`config.mk`:
```
export PLATFORM = ihp-sg13g2
export DESIGN_NAME = fb_access_arbiter
export DESIGN_NICKNAME = d
export VERILOG_FILES = /design/src/rtl/fb_pkg.sv /design/src/rtl/fb_access_arbiter.sv
export SDC_FILE = /design/constraint.sdc
export NUM_CORES = 1
export LEC_CHECK = 0
export ABC_AREA = 1
export BUFFER_PORTS_ARGS = -buffer_cell sg13g2_buf_2
export CORE_ASPECT_RATIO = 1.2
export CORE_MARGIN = 20
export CORE_UTILIZATION = 55
export DETAILED_ROUTE_END_ITERATION = 6
export PLACE_DENSITY = 0.92
export SETUP_SLACK_MARGIN = 0.3
export SLEW_MARGIN = 5
export SYNTH_ARGS = -nofsm -noshare
export SYNTH_HDL_FRONTEND = slang
export SYNTH_SLANG_ARGS = --single-unit
```
`constraint.sdc`:
```
create_clock -name I_pxl_clk -period 2.9 [get_ports I_pxl_clk]
set_clock_uncertainty 0.15 [all_clocks]
set_input_delay 0.145 -clock I_pxl_clk [delete_from_list [all_inputs] [get_ports I_pxl_clk]]
set_output_delay 0.145 -clock I_pxl_clk [all_outputs]
set_load 0.1 [all_outputs]
```
`src/rtl/fb_pkg.sv`:
```
// Shared framebuffer geometry and arbiter state encoding for the 90x90x2-bit
// pixel store; also used by the renderer and the host loader.
package fb_pkg;

    localparam int FB_W     = 90;
    localparam int FB_H     = 90;
    localparam int FB_DEPTH = FB_W * FB_H;
    localparam int FB_AW    = 13;
    localparam int FB_DW    = 2;

    typedef enum logic {
        S_IDLE  = 1'b0,
        S_CLEAR = 1'b1
    } fb_state_t;

endpackage : fb_pkg

```
`src/rtl/fb_access_arbiter.sv`:
```
// Single-port framebuffer arbiter: video reads always win, the clear-screen
// sequencer takes free cycles next, and host writes get whatever is left.
module fb_access_arbiter
    import fb_pkg::*;
#(
    parameter int DEPTH = FB_DEPTH,
    parameter int AW    = FB_AW,
    parameter int DW    = FB_DW
) (
    input  logic          I_pxl_clk,
    input  logic          I_rst_n,
    input  logic          I_rd_en,
    input  logic [AW-1:0] I_rd_addr,
    output logic [DW-1:0] O_rd_data,
    input  logic          I_wr_valid,
    output logic          O_wr_ready,
    input  logic [AW-1:0] I_wr_addr,
    input  logic [DW-1:0] I_wr_data,
    output logic          O_wr_oor,
    input  logic          I_clr_req,
    input  logic [DW-1:0] I_clr_colour,
    output logic          O_clr_busy,
    output logic          O_clr_done,
    output logic [AW-1:0] O_ram_addr,
    output logic          O_ram_we,
    output logic [DW-1:0] O_ram_wdata,
    input  logic [DW-1:0] I_ram_rdata
);

    // One extra bit so a full-width host address can be compared against DEPTH.
    localparam logic [AW:0]   DEPTH_EXT = (AW + 1)'(DEPTH);
    localparam logic [AW-1:0] LAST_ADDR = AW'(DEPTH - 1);

    fb_state_t     r_state;
    logic [AW-1:0] r_clr_cnt;
    logic [DW-1:0] r_clr_colour;
    logic [AW-1:0] r_ram_addr;
    logic          r_ram_we;
    logic [DW-1:0] r_ram_wdata;
    logic          r_wr_oor;
    logic          r_clr_done;

    fb_state_t     w_next_state;
    logic [AW-1:0] w_next_cnt;
    logic [DW-1:0] w_next_colour;
    logic [AW-1:0] w_next_addr;
    logic          w_next_we;
    logic [DW-1:0] w_next_wdata;
    logic          w_next_oor;
    logic          w_next_done;
    logic          w_wr_ready;
    logic          w_wr_fire;
    logic          w_wr_in_range;

    assign w_wr_ready    = (r_state == S_IDLE) & ~I_rd_en & ~I_clr_req;
    assign w_wr_fire     = I_wr_valid & w_wr_ready;
    assign w_wr_in_range = {1'b0, I_wr_addr} < DEPTH_EXT;

    always_comb begin
        w_next_state  = r_state;
        w_next_cnt    = r_clr_cnt;
        w_next_colour = r_clr_colour;
        w_next_addr   = r_ram_addr;
        w_next_we     = 1'b0;
        w_next_wdata  = r_ram_wdata;
        w_next_oor    = 1'b0;
        w_next_done   = 1'b0;

        if (I_rd_en) begin
            w_next_addr = I_rd_addr;
        end

        unique case (r_state)
            S_IDLE: begin
                if (I_clr_req) begin
                    w_next_state  = S_CLEAR;
                    w_next_cnt    = '0;
                    w_next_colour = I_clr_colour;
                end else if (w_wr_fire) begin
                    // Out-of-range writes still complete the handshake but never reach the RAM.
                    if (w_wr_in_range) begin
                        w_next_we    = 1'b1;
                        w_next_addr  = I_wr_addr;
                        w_next_wdata = I_wr_data;
                    end else begin
                        w_next_oor   = 1'b1;
                    end
                end
            end
            S_CLEAR: begin
                if (!I_rd_en) begin
                    w_next_we    = 1'b1;
                    w_next_addr  = r_clr_cnt;
                    w_next_wdata = r_clr_colour;
                    if (r_clr_cnt == LAST_ADDR) begin
                        w_next_state = S_IDLE;
                        w_next_cnt   = '0;
                        w_next_done  = 1'b1;
                    end else begin
                        w_next_cnt   = r_clr_cnt + AW'(1);
                    end
                end
            end
            default: begin
                w_next_state = S_IDLE;
            end
        endcase
    end

    always_ff @(posedge I_pxl_clk or negedge I_rst_n) begin
        if (!I_rst_n) begin
            r_state      <= S_IDLE;
            r_clr_cnt    <= '0;
            r_clr_colour <= '0;
            r_ram_addr   <= '0;
            r_ram_we     <= 1'b0;
            r_ram_wdata  <= '0;
            r_wr_oor     <= 1'b0;
            r_clr_done   <= 1'b0;
        end else begin
            r_state      <= w_next_state;
            r_clr_cnt    <= w_next_cnt;
            r_clr_colour <= w_next_colour;
            r_ram_addr   <= w_next_addr;
            r_ram_we     <= w_next_we;
            r_ram_wdata  <= w_next_wdata;
            r_wr_oor     <= w_next_oor;
            r_clr_done   <= w_next_done;
        end
    end

    // Busy drops on the same cycle the final clear write is presented to the RAM.
    assign O_clr_busy  = (r_state == S_CLEAR);
    assign O_clr_done  = r_clr_done;
    assign O_wr_ready  = w_wr_ready;
    assign O_wr_oor    = r_wr_oor;
    assign O_ram_addr  = r_ram_addr;
    assign O_ram_we    = r_ram_we;
    assign O_ram_wdata = r_ram_wdata;
    assign O_rd_data   = I_ram_rdata;

endmodule : fb_access_arbiter

```
# --- After elaboration in Yosys (flattened, before gate mapping) ---
# Index checks and enable logic that the tools add are counted.
classes:
  reduce_logical: 3
  n_lt_le_gt_ge: 1
  addsub: 1
  n_bitwise: 6
  n_eq_ne: 6
  muxes: 31
  n_div: 0
  shifts: 0
  mul: 0
ops:
  columns: ["operator", "n"]
  rows:
  - ["13-bit 2-to-1 mux", 8]
  - ["13-bit case mux with 2 select lines", 2]
  - ["1-bit 2-to-1 mux", 14]
  - ["13-bit by 1-bit adder with 13-bit output, second input constant", 1]
  - ["13-bit == test, second input constant", 1]
  - ["13-bit less-than comparator, second input constant", 1]
  - ["2-bit inequality test, second input constant", 5]
  - ["2-bit 2-to-1 mux", 4]
  - ["1-bit case mux with 2 select lines", 2]
  - ["2-bit case mux with 2 select lines", 1]
  - ["2-bit AND reduction", 2]
  - ["4-bit AND reduction", 1]
  - ["1-bit AND", 3]
  - ["1-bit NOT", 3]
totals:
  out_inout_bits: 22
  word_cells: 56
  romBits: 0
  latch_bits: 0
  ff_bits: 34
  n_memories: 0
  in_bits: 37
  ramBits: 0

# --- Longest topological paths before layout ---
# Gate-level depths: netlist (run 1).
logic_depth:
  ltp_word: 7
  depth_mapped: 10
  depth_no_buf: 9

# --- Worst setup path before layout (run 1) ---
# Ideal clock, no wire load.
synth_timing:
  path_type: "flip-flop to flip-flop"
  from: "reg r_state, in the netlist O_clr_busy"
  to: "reg r_ram_addr[10], in the netlist O_ram_addr[10]"
  period_less_slack_ps: 1936
  arrival_time_ps: 1667
  t_required_ps: 2631
  stages_incl_launch_ff: 9
  setup_time_ps: 119
  path_buffers: 2
  path_slack_ps: 964
  cell_sequence: "dfrbpq_1 nor3_2 and2_1 buf_8 nand2_2 buf_8 nand2_1 nand3_1 nand2_1"
synth_via:
  elab_chain_cells: 7
synth_lines:
  columns: ["item", "line", "rtl"]
  rows:
  - ["from (decl)", "fb_access_arbiter.sv:34", "fb_state_t r_state;"]
  - ["from (signal assigned)", "fb_access_arbiter.sv:121", "r_state <= w_next_state;"]
  - ["1-bit NOT (no source line)", null, null]
  - ["1-bit AND (2 in a row)", "fb_access_arbiter.sv:55", "assign w_wr_ready = (r_state == S_IDLE) & ~I_rd_en & ~I_clr_req;"]
  - ["net O_wr_ready", "fb_access_arbiter.sv:16", "output logic O_wr_ready,"]
  - ["1-bit AND", "fb_access_arbiter.sv:56", "assign w_wr_fire = I_wr_valid & w_wr_ready;"]
  - ["13-bit 2-to-1 mux", "fb_access_arbiter.sv:79", "end else if (w_wr_fire) begin"]
  - ["13-bit 2-to-1 mux", "fb_access_arbiter.sv:75", "if (I_clr_req) begin"]
  - ["13-bit case mux with 2 select lines", "fb_access_arbiter.sv:73", "unique case (r_state)"]
  - ["net w_next_addr[10]", "fb_access_arbiter.sv:46", "logic [AW-1:0] w_next_addr;"]
  - ["to (signal assigned)", "fb_access_arbiter.sv:124", "r_ram_addr <= w_next_addr;"]
  - ["to (decl)", "fb_access_arbiter.sv:37", "logic [AW-1:0] r_ram_addr;"]
# The timed path passes the listed nets, and every way through them passes these cells.
# A chain may end at the register's enable or synchronous reset.

# --- Worst setup path in the final report (run 1) ---
layout_timing:
  from: "in I_clr_req"
  to: "reg r_ram_addr[9], in the netlist O_ram_addr[9]"
layout_via:
  elab_chain_cells: 6
layout_lines:
  columns: ["item", "line", "rtl"]
  rows:
  - ["from (decl)", "fb_access_arbiter.sv:20", "input logic I_clr_req,"]
  - ["1-bit NOT", "fb_access_arbiter.sv:55", null]
  - ["1-bit AND", "fb_access_arbiter.sv:55", null]
  - ["1-bit AND", "fb_access_arbiter.sv:56", null]
  - ["13-bit 2-to-1 mux", "fb_access_arbiter.sv:79", null]
  - ["13-bit 2-to-1 mux (*)", "fb_access_arbiter.sv:75", null]
  - ["13-bit case mux with 2 select lines (*)", "fb_access_arbiter.sv:73", null]
  - ["net w_next_addr[9]", "fb_access_arbiter.sv:46", null]
# The timed path passes the listed nets; every way through them passes the cells marked *.

==> impl_metrics.prom, run 1 <==
# TYPE chip_impl_metric gauge
chip_impl_info{name="timing.critical_path.slowest_stage_cell",value="dlygate4sd3_1"} 1
chip_impl_metric{name="final.fill_count",unit=""} 277
chip_impl_info{name="worstHoldPathType",value="input port to register"} 1
chip_impl_metric{name="postSynthAreaPerCell",unit="µm²"} 14.4
chip_impl_metric{name="finalCritPeriodShare",unit=""} 0.549
chip_impl_metric{name="postPlaceCellArea",unit="µm²"} 3910
chip_impl_metric{name="final_nets",unit=""} 358
chip_impl_metric{name="fraction_of_layout_instances_using_a_drive_strength_above_1",unit=""} 0.246
chip_impl_metric{name="cts_clock_pin_slew_for_the_worst_setup_and_hold_paths",unit="ps"} 40
chip_impl_metric{name="tapcell.inserted",unit=""} 0
chip_impl_metric{name="hold_violations",unit=""} 0
chip_impl_metric{name="cts_setup_buffers",unit=""} 0
chip_impl_metric{name="layout.core_utilization",unit=""} 0.717
chip_impl_metric{name="crit_buf_inv",unit=""} 4
chip_impl_info{name="synth_area_leaders",value="dfrbpq_1, nand2_1, nand3_1, a22oi_1, nor2_1"} 1
chip_impl_metric{name="number_of_nets_with_antenna_violations_after_routing",unit=""} 0
chip_impl_metric{name="gpl.final_weighted_congestion",unit=""} 0.532
chip_impl_metric{name="dp.final_hpwl",unit="µm"} 5760
chip_impl_metric{name="power.static_leakage",unit="nW"} 133
chip_impl_metric{name="synthesis.yosys.warnings",unit=""} 1
chip_impl_metric{name="synth_cell_type_count",unit=""} 24
chip_impl_info{name="synthTopCellsByCount",value="nand2_1, dfrbpq_1, nand3_1"} 1
chip_impl_metric{name="max_vdd_drop",unit="V"} 0.00547
chip_impl_info{name="rsz0062_at_grt",value="no"} 1
chip_impl_metric{name="max_fanout_violation_count",unit=""} 0
chip_impl_metric{name="synth_cells",unit=""} 238
chip_impl_metric{name="clock.fmax",unit="GHz"} 0.628
chip_impl_metric{name="muxShareOfSynthArea",unit=""} 0.0106
chip_impl_metric{name="power-per-cell-area",unit="nW/µm²"} 307
chip_impl_metric{name="globalRouteTotalUtil",unit=""} 0.0810
chip_impl_info{name="critical_path.endpoint_type",value="register"} 1
chip_impl_metric{name="fraction_of_power_consumed_by_sequential_logic",unit=""} 0.601
chip_impl_metric{name="global_route.overflow_total",unit=""} 0
chip_impl_metric{name="synth_compound_gate_area_share",unit=""} 0.0756
chip_impl_metric{name="max-clock-path-buffers",unit=""} 2
chip_impl_metric{name="clock_sink_count",unit=""} 34
chip_impl_metric{name="cts_h_tree_lvls",unit=""} 3
chip_impl_metric{name="core-area",unit="µm²"} 5950
chip_impl_metric{name="design.die.area",unit="µm²"} 14200
chip_impl_metric{name="post-route-worst-setup-slack",unit="ps"} 1310
chip_impl_metric{name="switching_share",unit=""} 0.276
chip_impl_metric{name="start_util",unit=""} 0.576
chip_impl_metric{name="num_antenna_cells",unit=""} 0
chip_impl_metric{name="design_area",unit="µm²"} 4270
chip_impl_metric{name="grt_first_pass_wirelength",unit="µm"} 12300
chip_impl_info{name="path_cells",value="dlygate4sd3_1 -> buf_2 -> nor3_2 -> and2_1 -> nand2_2 -> buf_1 -> buf_1 -> nand2_1 -> nand3_1 -> nand2_1"} 1
chip_impl_info{name="startpoint_type",value="input port"} 1
chip_impl_metric{name="synthesized_net_count",unit=""} 275
chip_impl_metric{name="synth_sequential_area_ratio",unit=""} 0.486
chip_impl_metric{name="power.share.clock",unit=""} 0.179
chip_impl_info{name="yosys.cell_count.top_type",value="nand2_1"} 1
chip_impl_info{name="ctsRootBufferMaster",value="buf_4"} 1
chip_impl_metric{name="slew_viol_final",unit=""} 0
chip_impl_metric{name="cts_buffers",unit=""} 9
chip_impl_metric{name="required",unit="ps"} 2850
chip_impl_metric{name="max-slew-margin-rel",unit=""} 0.906
chip_impl_metric{name="cp_max_fo",unit=""} 8
chip_impl_metric{name="detail_route.wirelength",unit="µm"} 7950
chip_impl_metric{name="drt-initial-drc-count",unit=""} 151
chip_impl_info{name="path_class",value="input port to register"} 1
chip_impl_metric{name="route.vias.total",unit=""} 1993
chip_impl_metric{name="die_height",unit="µm"} 126
chip_impl_metric{name="number_of_global_route_vias_before_repair",unit=""} 1873
chip_impl_metric{name="power.combinational.fraction",unit=""} 0.220
chip_impl_metric{name="yosys.area.top_type_share",unit=""} 0.486
chip_impl_metric{name="synthToLayoutAreaGrowth",unit="%"} 24.5
chip_impl_metric{name="power.switching",unit="µW"} 362
chip_impl_info{name="yosysTopAreaCell",value="dfrbpq_1"} 1
chip_impl_metric{name="floorplan.die.width",unit="µm"} 112
chip_impl_info{name="run_status",value="complete, no violations"} 1
chip_impl_metric{name="synthXorXnorAreaFrac",unit=""} 0.0127
chip_impl_metric{name="boundaryPins",unit=""} 59
chip_impl_metric{name="average_vias_per_placed_instance",unit=""} 6.13
chip_impl_metric{name="rows",unit=""} 22
chip_impl_metric{name="setup_viol",unit=""} 0
chip_impl_metric{name="route.detailed.wl_per_inst",unit="µm"} 24.5
chip_impl_metric{name="max_slew.worst_pin.slew",unit="ps"} 236
chip_impl_metric{name="internal_power",unit="µW"} 949
chip_impl_metric{name="placement.setup.worst_slack",unit="ps"} 1510
chip_impl_metric{name="synth_simple_gate_area_share",unit=""} 0.331
chip_impl_metric{name="synth-seq-cells",unit=""} 34
chip_impl_metric{name="numPortBuffers",unit=""} 54
chip_impl_info{name="critical_path.top_delay_family",value="buffers and inverters"} 1
chip_impl_metric{name="grt_start_max_net_pins",unit=""} 9
chip_impl_metric{name="final.setup.tns",unit="ps"} 0
chip_impl_metric{name="netlist_area",unit="µm²"} 3430
chip_impl_metric{name="clk-insertion-delay-late",unit="ps"} 220
chip_impl_metric{name="critical-path-max-stage-delay",unit="ps"} 370
chip_impl_metric{name="drc_errors",unit=""} 0
chip_impl_metric{name="dr.pass1.iters",unit=""} 4
chip_impl_metric{name="finalPower",unit="mW"} 1.31
chip_impl_metric{name="max-cap-violations",unit=""} 0
chip_impl_info{name="synth_comb_area_leader",value="simple AND/OR/NAND/NOR gates"} 1
chip_impl_info{name="tritoncts",value="built"} 1
chip_impl_info{name="synth-main-ff-cell",value="dfrbpq_1"} 1
chip_impl_metric{name="critical_path_arrival",unit="ps"} 1540
chip_impl_metric{name="antenna_found_initial",unit=""} 0
chip_impl_metric{name="min_period",unit="ps"} 1590
## flip-flops by register name (all words and copies together) (netlist names)
name          count
r_clr_colour      2
O_clr_busy        1
O_clr_done        1
r_clr_cnt        13
O_ram_wdata       2
O_ram_we          1
O_ram_addr       13
O_wr_oor          1
## worst paths after layout
path / from / endpoint / slack, ps / depth (start not counted)
worst min register to register: O_ram_wdata[1]$_DFFE_PN0P_ / O_ram_wdata[1]$_DFFE_PN0P_ / 160 / 2
worst max register to register: O_clr_busy$_DFF_PN0_ / O_ram_addr[9]$_DFF_PN0_ / 1430 / 8
min in group asynchronous: I_rst_n / O_ram_addr[4]$_DFF_PN0_ / 20 / 1
max in group asynchronous: I_rst_n / r_clr_cnt[11]$_DFFE_PN0P_ / 2090 / 3
worst min-delay path: I_rd_addr[5] / O_ram_addr[5]$_DFF_PN0_ / 10 / 3
worst max-delay path: I_clr_req / O_ram_addr[9]$_DFF_PN0_ / 1310 / 10
## cell type report
type	instances	area (µm²)	share of cell area
Clock buffer	9	131	0.0306
Sequential cell	34	1670	0.390
Timing Repair Buffer	83	809	0.190
Inverter	27	154	0.0362
Clock inverter	6	32.7	0.00766
Multi-Input combinational cell	166	1470	0.345
## power groups by stage
| stage | sequential [mW] | clock [mW] | combinational (mW) |
|---|---|---|---|
| 2_1_floorplan | 0.884 | 0 | 0.105 |
| 3_3_place_gp | 0.787 | 0 | 0.271 |
| 3_5_place_dp | 0.789 | 0 | 0.275 |
| 4_1_cts | 0.783 | 0.237 | 0.285 |
| 5_1_grt | 0.793 | 0.256 | 0.309 |
| 6_report | 0.788 | 0.234 | 0.288 |
## per-stage QoR
| step | instances | hold slack (ps) |
|---|---|---|
| after global routing | 325 | 2.32 |
| after global placement | 298 | 142 |
| after CTS | 325 | 1.95 |
| after floorplan | 238 | 92.0 |
| after detailed placement | 298 | 143 |
| final | 325 | 12.6 |
## worst min-delay path: cells and delay by family
kind,cells,cell delay [ps]
buf+inv,1,60
simple gates,1,50
compound gates,1,70
## timing repair
| action | CTS | global route |
|---|---|---|
| hold buffers | 12 | 0 |
| resized for setup | 0 | 0 |
| endpoints found under the hold margin | 12 | 0 |
## logic make-up after synthesis
group | count (synthesis)
mux | 2
simple gates | 135
compound gates | 26
buf+inv | 38
flops | 34
xor+xnor | 3
## routing by layer
| metal | global-route usage | up-vias | wire length, µm | part of all wire |
|---|---|---|---|---|
| Metal1 | - | 969 | - | - |
| Metal3 | 0.0990 | 104 | 2970 | 0.37 |
| Metal4 | 0.00587 | 0 | 654 | 0.082 |
| Metal5 | 0 | - | 0 | 0 |
| Metal2 | 0.239 | 920 | 4320 | 0.54 |
## cells in the final DEF, fill, tap and decap left out, types with 8 or more instances in the layout
master         synthesis  routed
nand2_1               58      58
buf_2                  2      54
dfrbpq_1              34      34
inv_1                 25      31
nand3_1               29      29
nor2_1                19      19
buf_1                  6      17
a22oi_1               13      13
dlygate4sd3_1          0      12
a21oi_1                9       9
buf_4                  0       9
nor3_1                 8       8
Note: power is estimated with default switching activity, not from simulation.
==> run 2: changes to the inputs <==
CORE_UTILIZATION = 48   (was 55)
PLACE_DENSITY = 0.86   (was 0.92)
clock period = 1.4 ns   (was 2.9 ns; I/O delays follow)
==> run 2 against run 1 <==
Global-route usage decreased by 0.21 points. Clock power grew 120%. Highest routed layer is now Metal5. Final cell count rose by 17%. Core utilization increased by 4.3 points. Worst setup slack got worse by 1200 ps. Count of clock-buffer cells in the layout stayed put. Total power rose by 130%. Die area rose by 9.6%. Flip-flop and latch count did not move. Critical endpoint is now r_clr_cnt[5]$_DFFE_PN0P_. Combinational power increased to 2.9 times the previous value. Via count is 24% higher. Sequential power increased by 110%.
==> impl_metrics.prom, run 2 (synthesis gave the netlist of run 1 again) <==
# TYPE chip_impl_metric gauge
chip_impl_metric{name="numPortBuffers",unit=""} 54
chip_impl_metric{name="multi_input_area",unit="µm²"} 1590
chip_impl_metric{name="grt_start_max_net_pins",unit=""} 9
chip_impl_info{name="run_status",value="complete, no violations"} 1
chip_impl_metric{name="drt-initial-drc-count",unit=""} 317
chip_impl_metric{name="dp.final_hpwl",unit="µm"} 5950
chip_impl_metric{name="power.static_leakage",unit="nW"} 150
chip_impl_metric{name="cts_h_tree_lvls",unit=""} 3
chip_impl_info{name="most-common-layout-cells",value="buf_2, nand2_1, buf_1"} 1
chip_impl_metric{name="fraction_of_layout_instances_using_a_drive_strength_above_1",unit=""} 0.369
chip_impl_metric{name="max-slew-margin-rel",unit=""} 0.825
chip_impl_metric{name="dr.pass1.iters",unit=""} 4
chip_impl_metric{name="num_antenna_cells",unit=""} 0
chip_impl_metric{name="detail_route.wirelength",unit="µm"} 11700
chip_impl_metric{name="boundaryPins",unit=""} 59
chip_impl_metric{name="antenna_found_initial",unit=""} 0
chip_impl_metric{name="max-cap-violations",unit=""} 0
chip_impl_metric{name="placement.setup.worst_slack",unit="ps"} 178
chip_impl_metric{name="core-area",unit="µm²"} 6680
chip_impl_metric{name="tapcell.inserted",unit=""} 0
chip_impl_metric{name="final.hold.worst_slack",unit="ps"} 39.0
chip_impl_metric{name="clk-insertion-delay-late",unit="ps"} 230
chip_impl_metric{name="number_of_nets_with_antenna_violations_after_routing",unit=""} 0
chip_impl_info{name="path_class",value="register to register"} 1
chip_impl_metric{name="final_nets",unit=""} 412
chip_impl_metric{name="setup_viol",unit=""} 0
chip_impl_metric{name="postPlaceCellArea",unit="µm²"} 3940
chip_impl_metric{name="max_fanout_violation_count",unit=""} 0
chip_impl_metric{name="clock_sink_count",unit=""} 34
chip_impl_metric{name="grt_first_pass_wirelength",unit="µm"} 13500
chip_impl_metric{name="crit_buf_inv",unit=""} 3
chip_impl_metric{name="power-per-cell-area",unit="nW/µm²"} 589
chip_impl_metric{name="fraction_of_power_consumed_by_sequential_logic",unit=""} 0.556
chip_impl_metric{name="sequential_cell_area",unit="µm²"} 1690
chip_impl_metric{name="gpl.final_weighted_congestion",unit=""} 0.506
chip_impl_metric{name="critical_path_arrival",unit="ps"} 1200
chip_impl_metric{name="finalPower",unit="mW"} 2.99
chip_impl_metric{name="average_vias_per_placed_instance",unit=""} 6.54
chip_impl_metric{name="rows",unit=""} 23
chip_impl_info{name="layout.cells.most_common",value="buf_2"} 1
chip_impl_metric{name="synthToLayoutAreaGrowth",unit="%"} 48.2
chip_impl_info{name="rsz0062_at_grt",value="yes"} 1
chip_impl_metric{name="final.fill_count",unit=""} 258
chip_impl_metric{name="drc_errors",unit=""} 0
chip_impl_metric{name="power.combinational.fraction",unit=""} 0.275
chip_impl_metric{name="power.switching",unit="µW"} 903
chip_impl_metric{name="global_route.overflow_total",unit=""} 0
chip_impl_metric{name="hold_violations",unit=""} 0
chip_impl_metric{name="critical-path-max-stage-delay",unit="ps"} 220
chip_impl_metric{name="finalCritPeriodShare",unit=""} 0.918
chip_impl_metric{name="max_slew.worst_pin.slew",unit="ps"} 438
chip_impl_metric{name="route.vias.total",unit=""} 2480
chip_impl_metric{name="min_period",unit="ps"} 1290
chip_impl_info{name="startpoint_type",value="register"} 1
chip_impl_info{name="worstHoldPathType",value="input port to register"} 1
chip_impl_metric{name="die_height",unit="µm"} 133
chip_impl_info{name="critical_path.most_common_cell",value="nor2_2"} 1
chip_impl_metric{name="cts_clock_pin_slew_for_the_worst_setup_and_hold_paths",unit="ps"} 50
chip_impl_metric{name="design.die.area",unit="µm²"} 15500
chip_impl_metric{name="required",unit="ps"} 1320
chip_impl_info{name="timing.critical_path.slowest_stage_cell",value="dfrbpq_2"} 1
chip_impl_metric{name="design_area",unit="µm²"} 5080
chip_impl_metric{name="final_cell_count_without_fillers",unit=""} 379
chip_impl_metric{name="max_vdd_drop",unit="V"} 0.00821
chip_impl_info{name="critical_path.endpoint_type",value="register"} 1
chip_impl_info{name="ctsRootBufferMaster",value="buf_4"} 1
chip_impl_metric{name="globalRouteTotalUtil",unit=""} 0.0789
chip_impl_info{name="path_cells",value="buf_8 -> inv_4 -> nor2_2 -> nor2_2 -> inv_2 -> nand2_2 -> nor2_2 -> nor2_1 -> nor3_1"} 1
chip_impl_metric{name="post-route-worst-setup-slack",unit="ps"} 115
chip_impl_metric{name="cp_max_fo",unit=""} 4
chip_impl_metric{name="internal_power",unit="mW"} 2.09
chip_impl_metric{name="start_util",unit=""} 0.513
chip_impl_metric{name="dpl.cell_count",unit=""} 300
chip_impl_metric{name="floorplan.die.width",unit="µm"} 117
chip_impl_metric{name="clock.fmax",unit="GHz"} 0.778
chip_impl_metric{name="power.share.clock",unit=""} 0.170
chip_impl_info{name="tritoncts",value="built"} 1
chip_impl_metric{name="slew_viol_final",unit=""} 0
chip_impl_metric{name="switching_share",unit=""} 0.302
chip_impl_info{name="critical_path.top_delay_family",value="simple AND/OR/NAND/NOR gates"} 1
chip_impl_metric{name="number_of_global_route_vias_before_repair",unit=""} 2012
chip_impl_metric{name="route.detailed.wl_per_inst",unit="µm"} 30.8
chip_impl_metric{name="max-clock-path-buffers",unit=""} 2
chip_impl_metric{name="cts_buffers",unit=""} 9
## run 2: worst paths after layout
| check | cells past startpoint | endpoint | start | slack, ps |
|---|---|---|---|---|
| min in group asynchronous | 2 | r_clr_cnt[2]$_DFFE_PN0P_ | I_rst_n | 290 |
| worst min-delay path | 5 | O_ram_addr[12]$_DFF_PN0_ | I_wr_addr[12] | 40 |
| max in group asynchronous | 3 | r_clr_cnt[9]$_DFFE_PN0P_ | I_rst_n | 470 |
| worst min register to register | 2 | r_clr_cnt[8]$_DFFE_PN0P_ | r_clr_cnt[8]$_DFFE_PN0P_ | 160 |
| worst max register to register | 9 | r_clr_cnt[5]$_DFFE_PN0P_ | O_clr_busy$_DFF_PN0_ | 110 |
| worst max-delay path | 9 | r_clr_cnt[5]$_DFFE_PN0P_ | O_clr_busy$_DFF_PN0_ | 110 |
## run 2: power by group through the flow
stage	combinational [mW]	clock, mW	sequential, mW
floorplan	0.217	0	1.83
global placement	0.559	0	1.63
detailed placement	0.570	0	1.63
CTS	0.641	0.486	1.63
global route	0.857	0.547	1.67
finish	0.822	0.508	1.66
## run 2: through the flow
stage	TNS, ps	util
floorplan	-5690	-
global placement	0	0.591
detailed placement	0	0.591
CTS	0	0.704
global route	0	0.760
finish	0	0.760
## run 2: worst register-to-register path, delay by kind of cell, from the launching register on
kind,cells,stage delay (ps)
AND/OR/NAND/NOR,6,610
flip-flops,1,220
buffers and inverters,3,160
## run 2: timing repair
| item | CTS | global route |
|---|---|---|
| hold buffers | 29 | 1 |
| setup endpoints to repair | 23 | 31 |
| gates resized for setup | 18 | 37 |
| gates cloned | 0 | 0 |
| setup buffers | 6 | 28 |
| pin swaps | 7 | 16 |
| endpoints found under the hold margin | 24 | 1 |
## run 2: layout make-up
type / count / area share
clock buffer: 9 / 0.0257
inverter: 27 / 0.0318
timing repair buffer: 137 / 0.289
multi-input combinational: 166 / 0.314
clock inverter: 6 / 0.00643
sequential: 34 / 0.333
## run 2: routing by layer
metal   wire length (µm)  up-vias  share of wire  GRT usage
Metal1                 -     1076              -          -
Metal2              5800     1156           0.50      0.232
Metal3              4040      240           0.35     0.0979
Metal4              1770        8           0.15    0.00491
Metal5                61        -         0.0052          0
==> run 3: changes to the inputs <==
SETUP_SLACK_MARGIN = 0.2   (was 0.3)
==> run 3 against run 2 <==
Total power is 6.4% lower. Critical endpoint is now O_ram_addr[6]$_DFF_PN0_. Clock power hardly changed. Critical path type unchanged. Non-clock buffer count shrank 27.
==> impl_metrics.prom, run 3 (synthesis gave the netlist of run 1 again) <==
# TYPE chip_impl_metric gauge
chip_impl_metric{name="fraction_of_power_consumed_by_sequential_logic",unit=""} 0.582
chip_impl_metric{name="power.switching",unit="µW"} 794
chip_impl_metric{name="globalRouteTotalUtil",unit=""} 0.0822
chip_impl_metric{name="hold_violations",unit=""} 0
chip_impl_metric{name="layout.core_utilization",unit=""} 0.705
chip_impl_metric{name="required",unit="ps"} 1360
chip_impl_metric{name="fraction_of_layout_instances_using_a_drive_strength_above_1",unit=""} 0.278
chip_impl_metric{name="clock.fmax",unit="GHz"} 0.859
chip_impl_info{name="critical_path.endpoint_type",value="register"} 1
chip_impl_metric{name="cts_clock_pin_slew_for_the_worst_setup_and_hold_paths",unit="ps"} 50
chip_impl_metric{name="route.vias.total",unit=""} 2125
chip_impl_info{name="critical_path.most_common_cell",value="nand3_1"} 1
chip_impl_metric{name="grt_start_max_net_pins",unit=""} 9
chip_impl_metric{name="clk-insertion-delay-late",unit="ps"} 230
chip_impl_metric{name="crit_buf_inv",unit=""} 2
chip_impl_metric{name="dr.pass1.iters",unit=""} 5
chip_impl_info{name="rsz0062_at_grt",value="yes"} 1
chip_impl_metric{name="numPortBuffers",unit=""} 54
chip_impl_metric{name="cp_max_fo",unit=""} 8
chip_impl_metric{name="max_vdd_drop",unit="V"} 0.00399
chip_impl_metric{name="min_period",unit="ps"} 1160
chip_impl_metric{name="max_slew.worst_pin.slew",unit="ps"} 422
chip_impl_metric{name="finalPower",unit="mW"} 2.80
chip_impl_metric{name="critical_path_arrival",unit="ps"} 1120
chip_impl_info{name="path_cells",value="nor3_2 -> and2_2 -> buf_8 -> buf_4 -> nand3_1 -> nand3_1 -> nand2_1"} 1
chip_impl_metric{name="power-per-cell-area",unit="nW/µm²"} 595
chip_impl_metric{name="num_antenna_cells",unit=""} 0
chip_impl_metric{name="grt_first_pass_wirelength",unit="µm"} 13900
chip_impl_metric{name="final_nets",unit=""} 385
chip_impl_metric{name="setup_viol",unit=""} 0
chip_impl_metric{name="post-route-worst-setup-slack",unit="ps"} 236
chip_impl_metric{name="dpl.cell_count",unit=""} 299
chip_impl_metric{name="antenna_found_initial",unit=""} 0
chip_impl_metric{name="number_of_nets_with_antenna_violations_after_routing",unit=""} 0
chip_impl_metric{name="internal_power",unit="mW"} 2.01
chip_impl_info{name="ctsRootBufferMaster",value="buf_4"} 1
chip_impl_metric{name="power.share.clock",unit=""} 0.181
chip_impl_metric{name="detail_route.wirelength",unit="µm"} 9150
chip_impl_info{name="path_class",value="register to register"} 1
chip_impl_info{name="worstHoldPathType",value="input port to register"} 1
chip_impl_metric{name="switching_share",unit=""} 0.284
chip_impl_metric{name="floorplan.die.width",unit="µm"} 117
chip_impl_metric{name="placement.setup.worst_slack",unit="ps"} 189
chip_impl_metric{name="final.setup.tns",unit="ps"} 0
chip_impl_metric{name="max-cap-violations",unit=""} 0
chip_impl_metric{name="boundaryPins",unit=""} 59
chip_impl_metric{name="route.detailed.wl_per_inst",unit="µm"} 26.0
chip_impl_metric{name="dp.final_hpwl",unit="µm"} 6010
chip_impl_metric{name="clock_sink_count",unit=""} 34
chip_impl_metric{name="number_of_global_route_vias_before_repair",unit=""} 2023
chip_impl_metric{name="cts_buffers",unit=""} 9
chip_impl_metric{name="max-clock-path-buffers",unit=""} 2
chip_impl_metric{name="final_cell_count_without_fillers",unit=""} 352
chip_impl_metric{name="design_area",unit="µm²"} 4710
chip_impl_metric{name="drc_errors",unit=""} 0
chip_impl_info{name="startpoint_type",value="register"} 1
chip_impl_metric{name="finalCritPeriodShare",unit=""} 0.832
chip_impl_metric{name="core-area",unit="µm²"} 6680
chip_impl_metric{name="die_height",unit="µm"} 133
chip_impl_metric{name="power.static_leakage",unit="nW"} 167
chip_impl_metric{name="power.combinational.fraction",unit=""} 0.237
chip_impl_info{name="most-common-layout-cells",value="buf_2, nand2_1, dlygate4sd3_1"} 1
chip_impl_info{name="run_status",value="complete, no violations"} 1
chip_impl_info{name="tritoncts",value="built"} 1
chip_impl_metric{name="global_route.overflow_total",unit=""} 0
chip_impl_info{name="layout.cells.most_common",value="buf_2"} 1
chip_impl_info{name="timing.critical_path.slowest_stage_cell",value="dfrbpq_2"} 1
chip_impl_info{name="critical_path.top_delay_family",value="simple AND/OR/NAND/NOR gates"} 1
chip_impl_metric{name="synthToLayoutAreaGrowth",unit="%"} 37.4
chip_impl_metric{name="start_util",unit=""} 0.513
chip_impl_metric{name="final.fill_count",unit=""} 265
chip_impl_metric{name="slew_viol_final",unit=""} 0
chip_impl_metric{name="max-slew-margin-rel",unit=""} 0.832
chip_impl_metric{name="rows",unit=""} 23
chip_impl_metric{name="cts_h_tree_lvls",unit=""} 3
chip_impl_metric{name="average_vias_per_placed_instance",unit=""} 6.04
chip_impl_metric{name="critical-path-max-stage-delay",unit="ps"} 210
chip_impl_metric{name="gpl.final_weighted_congestion",unit=""} 0.521
chip_impl_metric{name="postPlaceCellArea",unit="µm²"} 3930
chip_impl_metric{name="tapcell.inserted",unit=""} 0
chip_impl_metric{name="max_fanout_violation_count",unit=""} 0
chip_impl_metric{name="drt-initial-drc-count",unit=""} 171
chip_impl_metric{name="final.hold.worst_slack",unit="ps"} 13.8
chip_impl_metric{name="design.die.area",unit="µm²"} 15500
## run 3: cell types whose count changed in the layout (fill, tap and decap cells not counted), moves of 3 or more
| cell | change |
|---|---|
| dfrbpq_1 | +11 |
| buf_2 | -3 |
| nor2_2 | -7 |
| a21oi_2 | -3 |
| nand2_1 | +10 |
| nand2_2 | -10 |
| buf_8 | -4 |
| nor2_1 | +7 |
| a21oi_1 | +3 |
| buf_1 | -22 |
| dfrbpq_2 | -11 |
## run 3: what timing repair did
action	4_1_cts	5_1_grt
hold buffers	32	0
setup endpoints to repair	5	23
pin swaps	1	3
resized for setup	2	10
hold endpoints to repair	22	0
setup buffers	1	5
## run 3: layout make-up
type | count | area, µm² | share of cell area
multi-input cells | 166 | 1500 | 0.319
repair buffers | 110 | 1220 | 0.259
clock inverters | 6 | 32.7 | 0.00694
clock buffers | 9 | 131 | 0.0277
flip-flops and latches | 34 | 1670 | 0.355
inverters | 27 | 154 | 0.0328
## run 3: worst register-to-register path, stage delays in order (launching register included)
cell and delay, ps:
dfrbpq_2 210, nor3_2 110, and2_2 150, buf_8 80, buf_4 110, nand3_1 90, nand3_1 70, nand2_1 70
## run 3: final timing paths
path | start | end | slack [ps] | cells after the start
min reg2reg | r_clr_cnt[8]$_DFFE_PN0P_ | r_clr_cnt[8]$_DFFE_PN0P_ | 170 | 2
max | O_clr_busy$_DFF_PN0_ | O_ram_addr[6]$_DFF_PN0_ | 240 | 7
max reg2reg | O_clr_busy$_DFF_PN0_ | O_ram_addr[6]$_DFF_PN0_ | 240 | 7
min | I_wr_addr[2] | O_ram_addr[2]$_DFF_PN0_ | 10 | 5
max in group asynchronous | I_rst_n | O_ram_addr[10]$_DFF_PN0_ | 490 | 3
min in group asynchronous | I_rst_n | r_clr_cnt[4]$_DFFE_PN0P_ | 290 | 2
## run 3: layer usage
layer	wire length, µm	global-route usage
Metal5	0	0
Metal4	728	0.00276
Metal3	3260	0.103
Metal2	5160	0.243
## run 3: power groups by stage
stage	combinational, mW	sequential [mW]	clock [mW]
after floorplan	0.216	1.83	0
after global placement	0.563	1.62	0
after detailed placement	0.578	1.63	0
after CTS	0.644	1.61	0.495
after global routing	0.703	1.64	0.550
final	0.664	1.63	0.507
